## src/rtl/seqgen_pkg.sv

```systemverilog
// Shared definitions for the serial pattern transmitter.
package seqgen_pkg;

    typedef enum logic [1:0] {
        StIdle = 2'b00,
        StSend = 2'b01,
        StGap  = 2'b10,
        StDone = 2'b11
    } state_e;

    localparam int unsigned   DefPatW    = 5;
    localparam logic [4:0]    DefPattern = 5'b11011;
    localparam int unsigned   DefGapLen  = 2;
    localparam int unsigned   GapW       = 4;
    localparam int unsigned   RepsW      = 4;

endpackage

```

## src/rtl/sequence_gen11011.sv

```systemverilog
// Serial pattern transmitter: shifts PATTERN out MSB first, optionally repeated
// with an idle gap between passes; reports busy and a one-cycle done pulse.
module sequence_gen11011
    import seqgen_pkg::*;
#(
    parameter int unsigned      PAT_W   = DefPatW,
    parameter logic [PAT_W-1:0] PATTERN = PAT_W'(DefPattern),
    parameter int unsigned      GAP_LEN = DefGapLen
) (
    input  logic             clk,
    input  logic             rst,
    input  logic             start,
    input  logic [RepsW-1:0] reps,
    input  logic             abort,
    output logic             out,
    output logic             out_valid,
    output logic             busy,
    output logic             done
);

    localparam int unsigned     IdxW    = (PAT_W > 1) ? $clog2(PAT_W) : 1;
    localparam logic [IdxW-1:0] IdxTop  = IdxW'(PAT_W - 1);
    localparam logic [GapW-1:0] GapLoad = (GAP_LEN == 0) ? '0 : GapW'(GAP_LEN - 1);

    state_e            state_q, state_d;
    logic [IdxW-1:0]   idx_q, idx_d;
    logic [RepsW-1:0]  pass_left_q, pass_left_d;
    logic [GapW-1:0]   gap_cnt_q, gap_cnt_d;
    logic              out_q, out_d;
    logic              out_valid_q, out_valid_d;
    logic              busy_q, busy_d;
    logic              done_q, done_d;

    always_comb begin
        state_d     = state_q;
        idx_d       = idx_q;
        pass_left_d = pass_left_q;
        gap_cnt_d   = gap_cnt_q;

        case (state_q)
            StIdle: begin
                if (start) begin
                    pass_left_d = reps;
                    idx_d       = IdxTop;
                    state_d     = StSend;
                end
            end
            StSend: begin
                if (abort) begin
                    state_d = StIdle;
                end else if (idx_q != '0) begin
                    idx_d = idx_q - IdxW'(1);
                end else if (pass_left_q != '0) begin
                    pass_left_d = pass_left_q - RepsW'(1);
                    idx_d       = IdxTop;
                    if (GAP_LEN == 0) begin
                        state_d = StSend;
                    end else begin
                        state_d   = StGap;
                        gap_cnt_d = GapLoad;
                    end
                end else begin
                    state_d = StDone;
                end
            end
            StGap: begin
                if (abort) begin
                    state_d = StIdle;
                end else if (gap_cnt_q == '0) begin
                    state_d = StSend;
                end else begin
                    gap_cnt_d = gap_cnt_q - GapW'(1);
                end
            end
            StDone: begin
                state_d = StIdle;
            end
            default: begin
                state_d = StIdle;
            end
        endcase

        // Outputs are decoded from the next state so they leave the flops aligned with it.
        out_valid_d = (state_d == StSend);
        out_d       = out_valid_d ? PATTERN[idx_d] : 1'b0;
        busy_d      = (state_d != StIdle);
        done_d      = (state_d == StDone);
    end

    always_ff @(posedge clk or posedge rst) begin
        if (rst) begin
            state_q     <= StIdle;
            idx_q       <= '0;
            pass_left_q <= '0;
            gap_cnt_q   <= '0;
            out_q       <= 1'b0;
            out_valid_q <= 1'b0;
            busy_q      <= 1'b0;
            done_q      <= 1'b0;
        end else begin
            state_q     <= state_d;
            idx_q       <= idx_d;
            pass_left_q <= pass_left_d;
            gap_cnt_q   <= gap_cnt_d;
            out_q       <= out_d;
            out_valid_q <= out_valid_d;
            busy_q      <= busy_d;
            done_q      <= done_d;
        end
    end

    assign out       = out_q;
    assign out_valid = out_valid_q;
    assign busy      = busy_q;
    assign done      = done_q;

endmodule

```

## config.mk

```make
export PLATFORM = ihp-sg13g2
export DESIGN_NAME = sequence_gen11011
export DESIGN_NICKNAME = d
export VERILOG_FILES = /design/src/rtl/seqgen_pkg.sv /design/src/rtl/sequence_gen11011.sv
export SDC_FILE = /design/constraint.sdc
export NUM_CORES = 1
export LEC_CHECK = 0
export CAP_MARGIN = 25
export CORE_AREA = 24 24 87 90
export CTS_BUF_LIST = sg13g2_buf_4 sg13g2_buf_8
export DETAILED_ROUTE_END_ITERATION = 8
export DIE_AREA = 0 0 111 114
export DONT_BUFFER_PORTS = 1
export GPL_TIMING_DRIVEN = 0
export PLACE_DENSITY = 0.59
export SLEW_MARGIN = 40
export SYNTH_ARGS = -nofsm -noshare
export SYNTH_HDL_FRONTEND = slang
export SYNTH_SLANG_ARGS = --single-unit
export TNS_END_PERCENT = 30
```

## constraint.sdc

```tcl
create_clock -name clk -period 2.6 [get_ports clk]
set_clock_uncertainty 0.1 [all_clocks]
set_input_delay 0.26 -clock clk [delete_from_list [all_inputs] [get_ports clk]]
set_output_delay 0.26 -clock clk [all_outputs]
set_load 0.03 [all_outputs]
```

==> results of run 1 <==
## flip-flops by register name (all words and copies together) (netlist names)
register     flops
out              1
done             1
busy             1
out_valid        1
pass_left_q      4
idx_q            3
gap_cnt_q        4
state_q          2
## cell type report
type | count | share of cell area
buffer | 1 | 0.005423
clock inverter | 3 | 0.009761
clock buffer | 5 | 0.04338
timing repair buffer | 3 | 0.01302
multi-input combinational | 66 | 0.4078
sequential | 17 | 0.4978
inverter | 7 | 0.02278
## stage by stage
| stage | utilization | setup WS [ns] | power [uW] | cell area (um^2) | hold slack (ns) |
|---|---|---|---|---|---|
| after CTS | 0.4399 | 1.365 | 927.8 | 1673 | 0.1099 |
| after floorplan | - | 1.538 | 738.4 | 1562 | 0.1599 |
| after global placement | 0.4108 | 1.371 | 785.3 | 1562 | 0.1798 |
| final | 0.4399 | 1.364 | 921.3 | 1673 | 0.1129 |
| after global routing | 0.4399 | 1.263 | 980.9 | 1673 | 0.1121 |
| after detailed placement | 0.4165 | 1.230 | 790.0 | 1584 | 0.1795 |
## synth_stat cells
cell type   n
a21oi_1     2
mux2_1      3
o21ai_1     9
nor4_2      1
or3_2       2
a21o_1      1
a221oi_1    1
nor3_1      7
and2_1      1
dfrbpq_1   17
inv_1       7
and4_1      1
or3_1       1
nand2_1     5
nand2b_2    1
nand2b_1    8
a22oi_1     4
nor2_1      5
nor2b_1     3
nand3_1     3
or2_1       1
nand3b_1    3
nor2b_2     1
nor4_1      3
buf_2       1
## power by group
part	internal, uW	switching (uW)
Combinational	99.2	109
Sequential	498	79.7
Clock	74.0	61.4
Total	671	250
## how the worst min path moves through the flow
stage	cells past startpoint	start	slack, ns	endpoint
final	2	reps[0]	0.11	pass_left_q[0]
after global routing	2	reps[0]	0.11	pass_left_q[0]
after CTS	2	reps[0]	0.11	pass_left_q[0]
after detailed placement	1	pass_left_q[3]	0.18	pass_left_q[3]
after global placement	1	pass_left_q[3]	0.18	pass_left_q[3]
after floorplan	1	pass_left_q[3]	0.16	pass_left_q[3]
## cell families after synthesis
group | share of synthesized area
multiplexers | 0.03485
flip-flops | 0.5332
AO/OA/AOI/OAI | 0.1091
AND/OR/NAND/NOR | 0.2927
buffers and inverters | 0.03020
## metal layers
metal | GRT usage | part of all wire
Metal4 | 0 | 0.015
Metal5 | 0 | 0
Metal2 | 0.08214 | 0.54
Metal3 | 0.04803 | 0.44
==> impl_metrics.csv, run 1 <==
group,metric,value,unit
setup_path,crit_fanout,8,
setup_path,cp.arrival,1.20,ns
timing,slew_headroom,0.8477,
drt,drt_iter0_markers,48,
logic_synthesis,synth_area,0.001562,mm^2
setup_path,cp-endpoint,"pass_left_q[1]",
floorplanning,ios,12,
timing,period_minus_slack,1.236,ns
pwr,ir_worst_vdd,3041,uV
timing,finalSetupTns,0,ns
logic_synthesis,synth_warnings,1,
timing,setup_viol,0,
logic_synthesis,synth_nets,99,
setup_path,worst_path_max_delay_cell,"nor4_2",
logic_synthesis,synth_top_cell_area_share,0.5332,
setup_path,path_depth,4,
clocking,cts_max_path_buffers,2,
timing,rsz0062_at_grt,"false",
setup_path,start_kind,"register",
placement,gp_congestion,0.4696,
drt,post_drt_wl_per_cell,24.89,um
clocking,cts_resized,0,
setup_path,rrSetupSlack,1.36,ns
clocking,numCtsBuffers,5,
timing,max_slew.worst_pin.slew,0.3818,ns
setup_path,cpPeakStageDelay,0.34,ns
worst_hold_path,min_path_type,"in -> reg",
drt,viasPerCell,6.735,
timing,drv_fanout,0,
drt,drc,0,
finish,drive_gt1_frac,0.1078,
setup_path,crit_start,"idx_q[0]",
global_route,grt_pass1_wl,4125,um
placement,place_hpwl,1891,um
logic_synthesis,postSynthCellCount,91,
setup_path,cp_top_family,"simple AND/OR/NAND/NOR gates",
drt,drt_wl_total,2539,um
setup_path,cp.required,2.56,ns
timing,finalMaxSlewViolations,0,
logic_synthesis,synth_seq_area_share,0.5332,
finish,layout_common_cells,"dfrbpq_1, inv_1, o21ai_1",
floorplanning,die_area,0.01265,mm^2
flow_run,drv_cap,0,
floorplanning,core_area,0.003803,mm^2
finish,layout_commonest_cell,"dfrbpq_1",
setup_path,r2r-end,"pass_left_q[1]",
finish,synthToLayoutAreaGrowth,7.085,%
timing,fmax,809.1,MHz
clocking,cts-root-buf,"buf_4",
logic_synthesis,synth_seq_cells,17,
drt,drt_pass1_iterations,4,
drt,drt-metal2-wl,1379,um
floorplanning,die-height,114,um
finish,final_cells,102,
timing,hold_violations,0,
clocking,clock_latency,0.18,ns
floorplanning,start_util,0.4108,
clocking,clk_pin_slew,0.04,ns
finish,fin_nets,109,
setup_path,end_kind,"register",
finish,multi_input_area,682.2,um^2
timing,fin_crit_sh,0.4754,
clocking,clock_sinks,17,
global_route,grt_start_max_net_pins,9,
logic_synthesis,synthTopCellsByArea,"dfrbpq_1, o21ai_1, nand2b_1",
drt,drtAntennaViolNets,0,
logic_synthesis,yosys.area.top_type,"dfrbpq_1",
drt,metal3_length,1121,um
setup_path,worst-path-buf-inv,0,
logic_synthesis,yosysUniqueCellTypes,25,
drt,metal4RoutedLength,38,um
global_route,grt_usage,0.03139,
global_route,antenna_found_initial,0,
finish,num-fill-cells,237,
status,outcome,"completed",
setup_path,crit_chain,"or3_1 > nor4_2 > nand2b_1 > a22oi_1",
finish,seq_area,832.8,um^2
logic_synthesis,avgSynthCellArea,17.17,um^2
clocking,cts_tree,"done",
placement,place_inst,94,
global_route,gr-total-overflow,0,
clocking,cts_max_level,2,
setup_path,worstSetupPathType,"reg -> reg",
drt,num_vias,687,
setup_path,ff2ff_path_depth,4,
clocking,postCtsHoldBufs,0,
pwr,p_leak,0.1387,uW
floorplanning,die_width,111,um
clocking,cts_setup_buffers,0,
global_route,grt_pass1_vias,699,
setup_path,r2r-start,"idx_q[0]",
pwr,pwr_density_cell,550.7,mW/mm^2
placement,place.port_buffers,0,
floorplanning,row_count,16,
finish,diodes,0,
floorplanning,n_tap_cell,0,
Note: power is estimated with default switching activity, not from simulation.
==> run 2, diff against run 1 <==
- ABC_AREA: default -> 1
- PLACE_DENSITY: 0.59 -> 0.62
- clock period: 2.6 -> 1.3 ns (I/O delays scaled with it)
==> impl_metrics.csv, run 2 <==
group,metric,value,unit
floorplanning,n_tap_cell,0,
clocking,clk_pin_slew,0.04,ns
finish,final_cells,126,
global_route,grt_start_max_net_pins,9,
placement,placed_area,0.001675,mm^2
setup_path,start_kind,"register",
timing,hold_violations,0,
floorplanning,die-height,114,um
global_route,gr-total-overflow,0,
pwr,ir_worst_vdd,8970,uV
logic_synthesis,synth_area,0.001660,mm^2
setup_path,worstSetupPathType,"reg -> reg",
finish,drive_gt1_frac,0.1429,
logic_synthesis,synth_compound_area_frac,0.08850,
drt,post_drt_wl_per_cell,20.51,um
clocking,cts_max_level,2,
timing,finalMaxSlewViolations,0,
clocking,clock_sinks,17,
finish,stdcell_area,0.001780,mm^2
logic_synthesis,ys.flop_type,"dfrbpq_1",
timing,setup_viol,0,
drt,drt_iter0_markers,49,
timing,drv_fanout,0,
timing,finalSetupTns,0,ns
clocking,cts-root-buf,"buf_4",
placement,place_hpwl,2036,um
logic_synthesis,synth_nets,123,
drt,drc,0,
timing,max_slew.worst_pin.slew,0.2358,ns
finish,layout_commonest_cell,"nand2_1",
logic_synthesis,synth_seq_area_share,0.5017,
logic_synthesis,synth_warnings,1,
drt,num_vias,703,
floorplanning,die_width,111,um
timing,rsz0062_at_grt,"false",
logic_synthesis,synth_comb_area_leader,"simple AND/OR/NAND/NOR gates",
logic_synthesis,synthTopCellsByArea,"dfrbpq_1, nand2_1, nand3_1",
finish,num-fill-cells,243,
placement,place.port_buffers,0,
setup_path,cp.arrival,1.07,ns
placement,gp_congestion,0.4812,
status,outcome,"completed",
logic_synthesis,yosys-top-cells-count,"nand2_1, dfrbpq_1, inv_1, nor2_1, nand3_1",
worst_hold_path,min_path_type,"in -> reg",
drt,drtAntennaViolNets,0,
logic_synthesis,yosys.area_share.simple,0.3235,
logic_synthesis,synth_top_cell_area_share,0.5017,
clocking,cts_resized,0,
logic_synthesis,muxShareOfSynthArea,0,
finish,reg.largest.list,"gap_cnt_q: 4 flops, pass_left_q: 4 flops, idx_q: 3 flops",
floorplanning,row_count,16,
finish,fin_nets,133,
timing,fmax,901.5,MHz
placement,place_inst,117,
global_route,grt_usage,0.03213,
logic_synthesis,yosys.area.top_type,"dfrbpq_1",
clocking,cts_tree,"done",
finish,layout_common_cells,"nand2_1, inv_1, dfrbpq_1",
logic_synthesis,postSynthCellCount,115,
drt,viasPerCell,5.579,
floorplanning,core_area,0.003803,mm^2
logic_synthesis,synth_xor_xnor_area_share,0.02623,
global_route,antenna_found_initial,0,
floorplanning,ios,12,
clocking,clock_latency,0.18,ns
pwr,p_leak,0.1313,uW
timing,slew_headroom,0.9060,
finish,synthToLayoutAreaGrowth,7.213,%
logic_synthesis,synth.most_common_cell,"nand2_1",
clocking,numCtsBuffers,5,
timing,period_minus_slack,1.109,ns
timing,fin_crit_sh,0.8533,
setup_path,crit_fanout,8,
floorplanning,start_util,0.4365,
logic_synthesis,avgSynthCellArea,14.44,um^2
logic_synthesis,synth_seq_cells,17,
clocking,cts_max_path_buffers,2,
floorplanning,die_area,0.01265,mm^2
finish,multi_input_area,727.6,um^2
clocking,cts_setup_buffers,0,
setup_path,end_kind,"register",
drt,drt_wl_total,2584,um
finish,seq_area,832.8,um^2
drt,drt_pass1_iterations,4,
global_route,grt_pass1_wl,4233,um
finish,diodes,0,
logic_synthesis,yosysUniqueCellTypes,16,
pwr,pwr_density_cell,1067,mW/mm^2
global_route,grt_pass1_vias,694,
setup_path,cp.required,1.26,ns
flow_run,drv_cap,0,
-- run 2: cell types whose count changed after synthesis, sizes merged, moves of 4 or more --
cell / delta
nand3: +7
inv: +9
nor4: -4
nor3: -6
nor2: +10
nand2: +25
a21oi: +6
nand2b: -6
-- run 2: worst max-delay path, cell delays in order, from the launching register on --
cell      delay (ns)
dfrbpq_1        0.24
nand2_2         0.16
nor2_2          0.15
nand3_1         0.12
nand2_2         0.10
nor2_1          0.05
a21oi_1         0.07
-- run 2: power breakdown --
part	internal (uW)	switching (uW)	total [uW]
Combinational	191	317	509
Clock	148	123	271
Sequential	974	146	1120
Total	1310	587	1900
-- run 2: kinds of logic after synthesis --
logic type                count (synthesis)
and+or+nand+nor                          63
DFF                                      17
AOI/OAI and AO/OA                        16
buffers and inverters                    16
xor gates and xnor gates                  3
-- run 2: per-stage QoR --
step | worst slack (ns) | hold slack, ns | total power (uW) | util
after floorplan | 0.3386 | 0.1725 | 1519 | -
after global placement | 0.2152 | 0.1814 | 1617 | 0.4365
after detailed placement | 0.2024 | 0.1920 | 1638 | 0.4404
after CTS | 0.1805 | 0.007072 | 1919 | 0.4680
after global routing | 0.09326 | 0.01761 | 2035 | 0.4680
final | 0.1907 | 0.008479 | 1900 | 0.4680
-- run 2: path summary, 6_finish.rpt --
| check | endpoint | cells past startpoint | slack, ns | from |
|---|---|---|---|---|
| hold reg to reg | gap_cnt_q[3] | 2 | 0.21 | gap_cnt_q[3] |
| hold / removal | gap_cnt_q[3] | 3 | 0.008 | abort |
| min in group asynchronous | pass_left_q[3] | 1 | 0.03 | rst |
| setup / recovery | pass_left_q[1] | 6 | 0.19 | state_q[0] |
| setup reg to reg | pass_left_q[1] | 6 | 0.19 | state_q[0] |
| max in group asynchronous | idx_q[1] | 3 | 0.52 | rst |
-- run 2: per-layer routing --
layer | routed length [um] | up-vias | GRT usage | share of wire
Metal5 | 0 | - | 0 | 0
Metal4 | 25 | 0 | 0 | 0.0097
Metal3 | 1164 | 10 | 0.05172 | 0.45
Metal2 | 1393 | 294 | 0.08060 | 0.54
Metal1 | - | 399 | - | -
-- run 2: final cells by class --
type / instances / area share
inverter: 16 / 0.05607
clock buffer: 5 / 0.04077
multi-input combinational: 82 / 0.4088
timing repair buffer: 3 / 0.01733
sequential: 17 / 0.4679
clock inverter: 3 / 0.009174
-- run 2: timing repair --
action                                  4_1_cts  5_1_grt
hold endpoints to repair                      1        0
hold buffers                                  1        0
endpoints found under the setup margin        0        0
==> run 3, diff against run 2 <==
- ABC_AREA: 1 -> 0
- ABC_CLOCK_PERIOD_IN_PS: default -> 1300
- PLACE_DENSITY: 0.62 -> 0.59
- SETUP_SLACK_MARGIN: default -> 0.05
==> impl_metrics.csv, run 3 (synthesis results as in run 1) <==
group,metric,value,unit
finish,reg.largest.list,"gap_cnt_q: 4 flops, pass_left_q: 4 flops, idx_q: 3 flops",
timing,rsz0062_at_grt,"false",
pwr,pwr_density_cell,1069,mW/mm^2
setup_path,worstSetupPathType,"reg -> reg",
setup_path,start_kind,"register",
timing,drv_fanout,0,
setup_path,rrSetupSlack,0.16,ns
drt,drc,0,
setup_path,r2r-start,"state_q[0]",
timing,finalSetupTns,0,ns
setup_path,crit_fanout,8,
clocking,cts_max_path_buffers,2,
timing,max_slew.worst_pin.slew,0.2837,ns
timing,fin_crit_sh,0.8752,
worst_hold_path,hp-start,"reps[1]",
finish,fin_nets,115,
placement,gp_congestion,0.4696,
global_route,grt_pass1_vias,700,
timing,finalMaxSlewViolations,0,
worst_hold_path,whs_endpoint,"pass_left_q[1]",
pwr,ir_worst_vdd,6041,uV
finish,finish.utilization,0.4623,
clocking,cts_max_level,2,
timing,fmax,879.0,MHz
clocking,clk_pin_slew,0.04,ns
flow_run,drv_cap,0,
clocking,clock_sinks,17,
floorplanning,start_util,0.4108,
clocking,cts_tree,"done",
setup_path,cp.arrival,1.09,ns
placement,place.port_buffers,0,
clocking,clock_latency,0.18,ns
floorplanning,die-height,114,um
finish,num-fill-cells,234,
finish,layout_commonest_cell,"dfrbpq_1",
clocking,numCtsBuffers,5,
finish,synthToLayoutAreaGrowth,12.54,%
global_route,grt_usage,0.03131,
finish,drive_gt1_frac,0.1481,
finish,diodes,0,
worst_hold_path,min_path_cells,2,
setup_path,ff2ff_path_depth,5,
drt,drt_pass1_iterations,4,
setup_path,cp.required,1.26,ns
drt,metal3_length,1126,um
drt,viasPerCell,6.463,
finish,layout_common_cells,"dfrbpq_1, inv_1, o21ai_1",
global_route,antenna_found_initial,0,
timing,period_minus_slack,1.138,ns
floorplanning,ios,12,
pwr,power,1880,uW
drt,num_vias,698,
setup_path,r2r-end,"out",
timing,setup_viol,0,
worst_hold_path,min_path_type,"in -> reg",
placement,preCtsSetupSlack,0.05293,ns
drt,metal4RoutedLength,31,um
drt,drtAntennaViolNets,0,
drt,drt_wl_total,2578,um
setup_path,end_kind,"register",
floorplanning,n_tap_cell,0,
drt,top_layer,"Metal4",
drt,drt-metal2-wl,1420,um
floorplanning,row_count,16,
status,outcome,"completed",
drt,post_drt_wl_per_cell,23.87,um
global_route,grt_start_max_net_pins,9,
pwr,p_leak,0.1348,uW
timing,hold_violations,0,
floorplanning,die_area,0.01265,mm^2
clocking,cts-root-buf,"buf_4",
timing,slew_headroom,0.8869,
floorplanning,core_area,0.003803,mm^2
placement,place_hpwl,1891,um
drt,drt_iter0_markers,68,
global_route,grt_pass1_wl,4118,um
placement,placed_area,0.001584,mm^2
floorplanning,die_width,111,um
finish,stdcell_area,0.001758,mm^2
timing,setup_ws,0.1623,ns
global_route,gr-total-overflow,0,
[run 3: routing by layer]
layer | vias up | GRT usage
Metal1 | 375 | -
Metal2 | 312 | 0.08214
Metal3 | 11 | 0.04774
Metal4 | 0 | 0
Metal5 | - | 0
[run 3: timing repair]
action	4_1_cts	5_1_grt
setup buffers	0	4
gates resized for setup	0	2
hold buffers	1	1
setup endpoints to repair	0	7
endpoints found under the hold margin	1	1
[run 3: layout make-up]
| type | instances | area [um^2] | share of cell area |
|---|---|---|---|
| flip-flops and latches | 17 | 832.8 | 0.4737 |
| multi-input cells | 66 | 700.4 | 0.3983 |
| repair buffers | 9 | 88.91 | 0.05057 |
| clock buffers | 5 | 72.58 | 0.04128 |
| inverters | 7 | 38.10 | 0.02167 |
| clock inverters | 3 | 16.33 | 0.009288 |
| plain buffers | 1 | 9.072 | 0.005160 |
[run 3: stage by stage]
stage | std cells | hold slack, ns
final | 108 | 0.02498
after global routing | 108 | 0.03576
after CTS | 103 | 0.0007601
after detailed placement | 94 | 0.1734
after global placement | 91 | 0.1681
after floorplan | 91 | 0.1583
[run 3: how the worst max path moves through the flow]
stage | startpoint | to | slack [ns] | cells past startpoint
finish | state_q[0] | out | 0.16 | 5
global route | state_q[0] | out | 0.07 | 5
CTS | idx_q[0] | pass_left_q[1] | 0.07 | 4
detailed placement | idx_q[0] | pass_left_q[1] | 0.05 | 4
global placement | idx_q[0] | pass_left_q[1] | 0.09 | 4
floorplan | idx_q[0] | pass_left_q[1] | 0.26 | 4
[run 3: report_power, final]
part	total (uW)	switching, uW	internal (uW)
registers	1160	165	996
clock network	271	122	148
logic	448	230	218
total	1880	518	1360
[run 3: worst max-delay path, cell delays in order, from the launching register on]
cell	delay, ns
dfrbpq_1	0.23
nor2b_2	0.23
nand3b_1	0.20
nor2b_1	0.13
inv_1	0.07
nor3_1	0.05
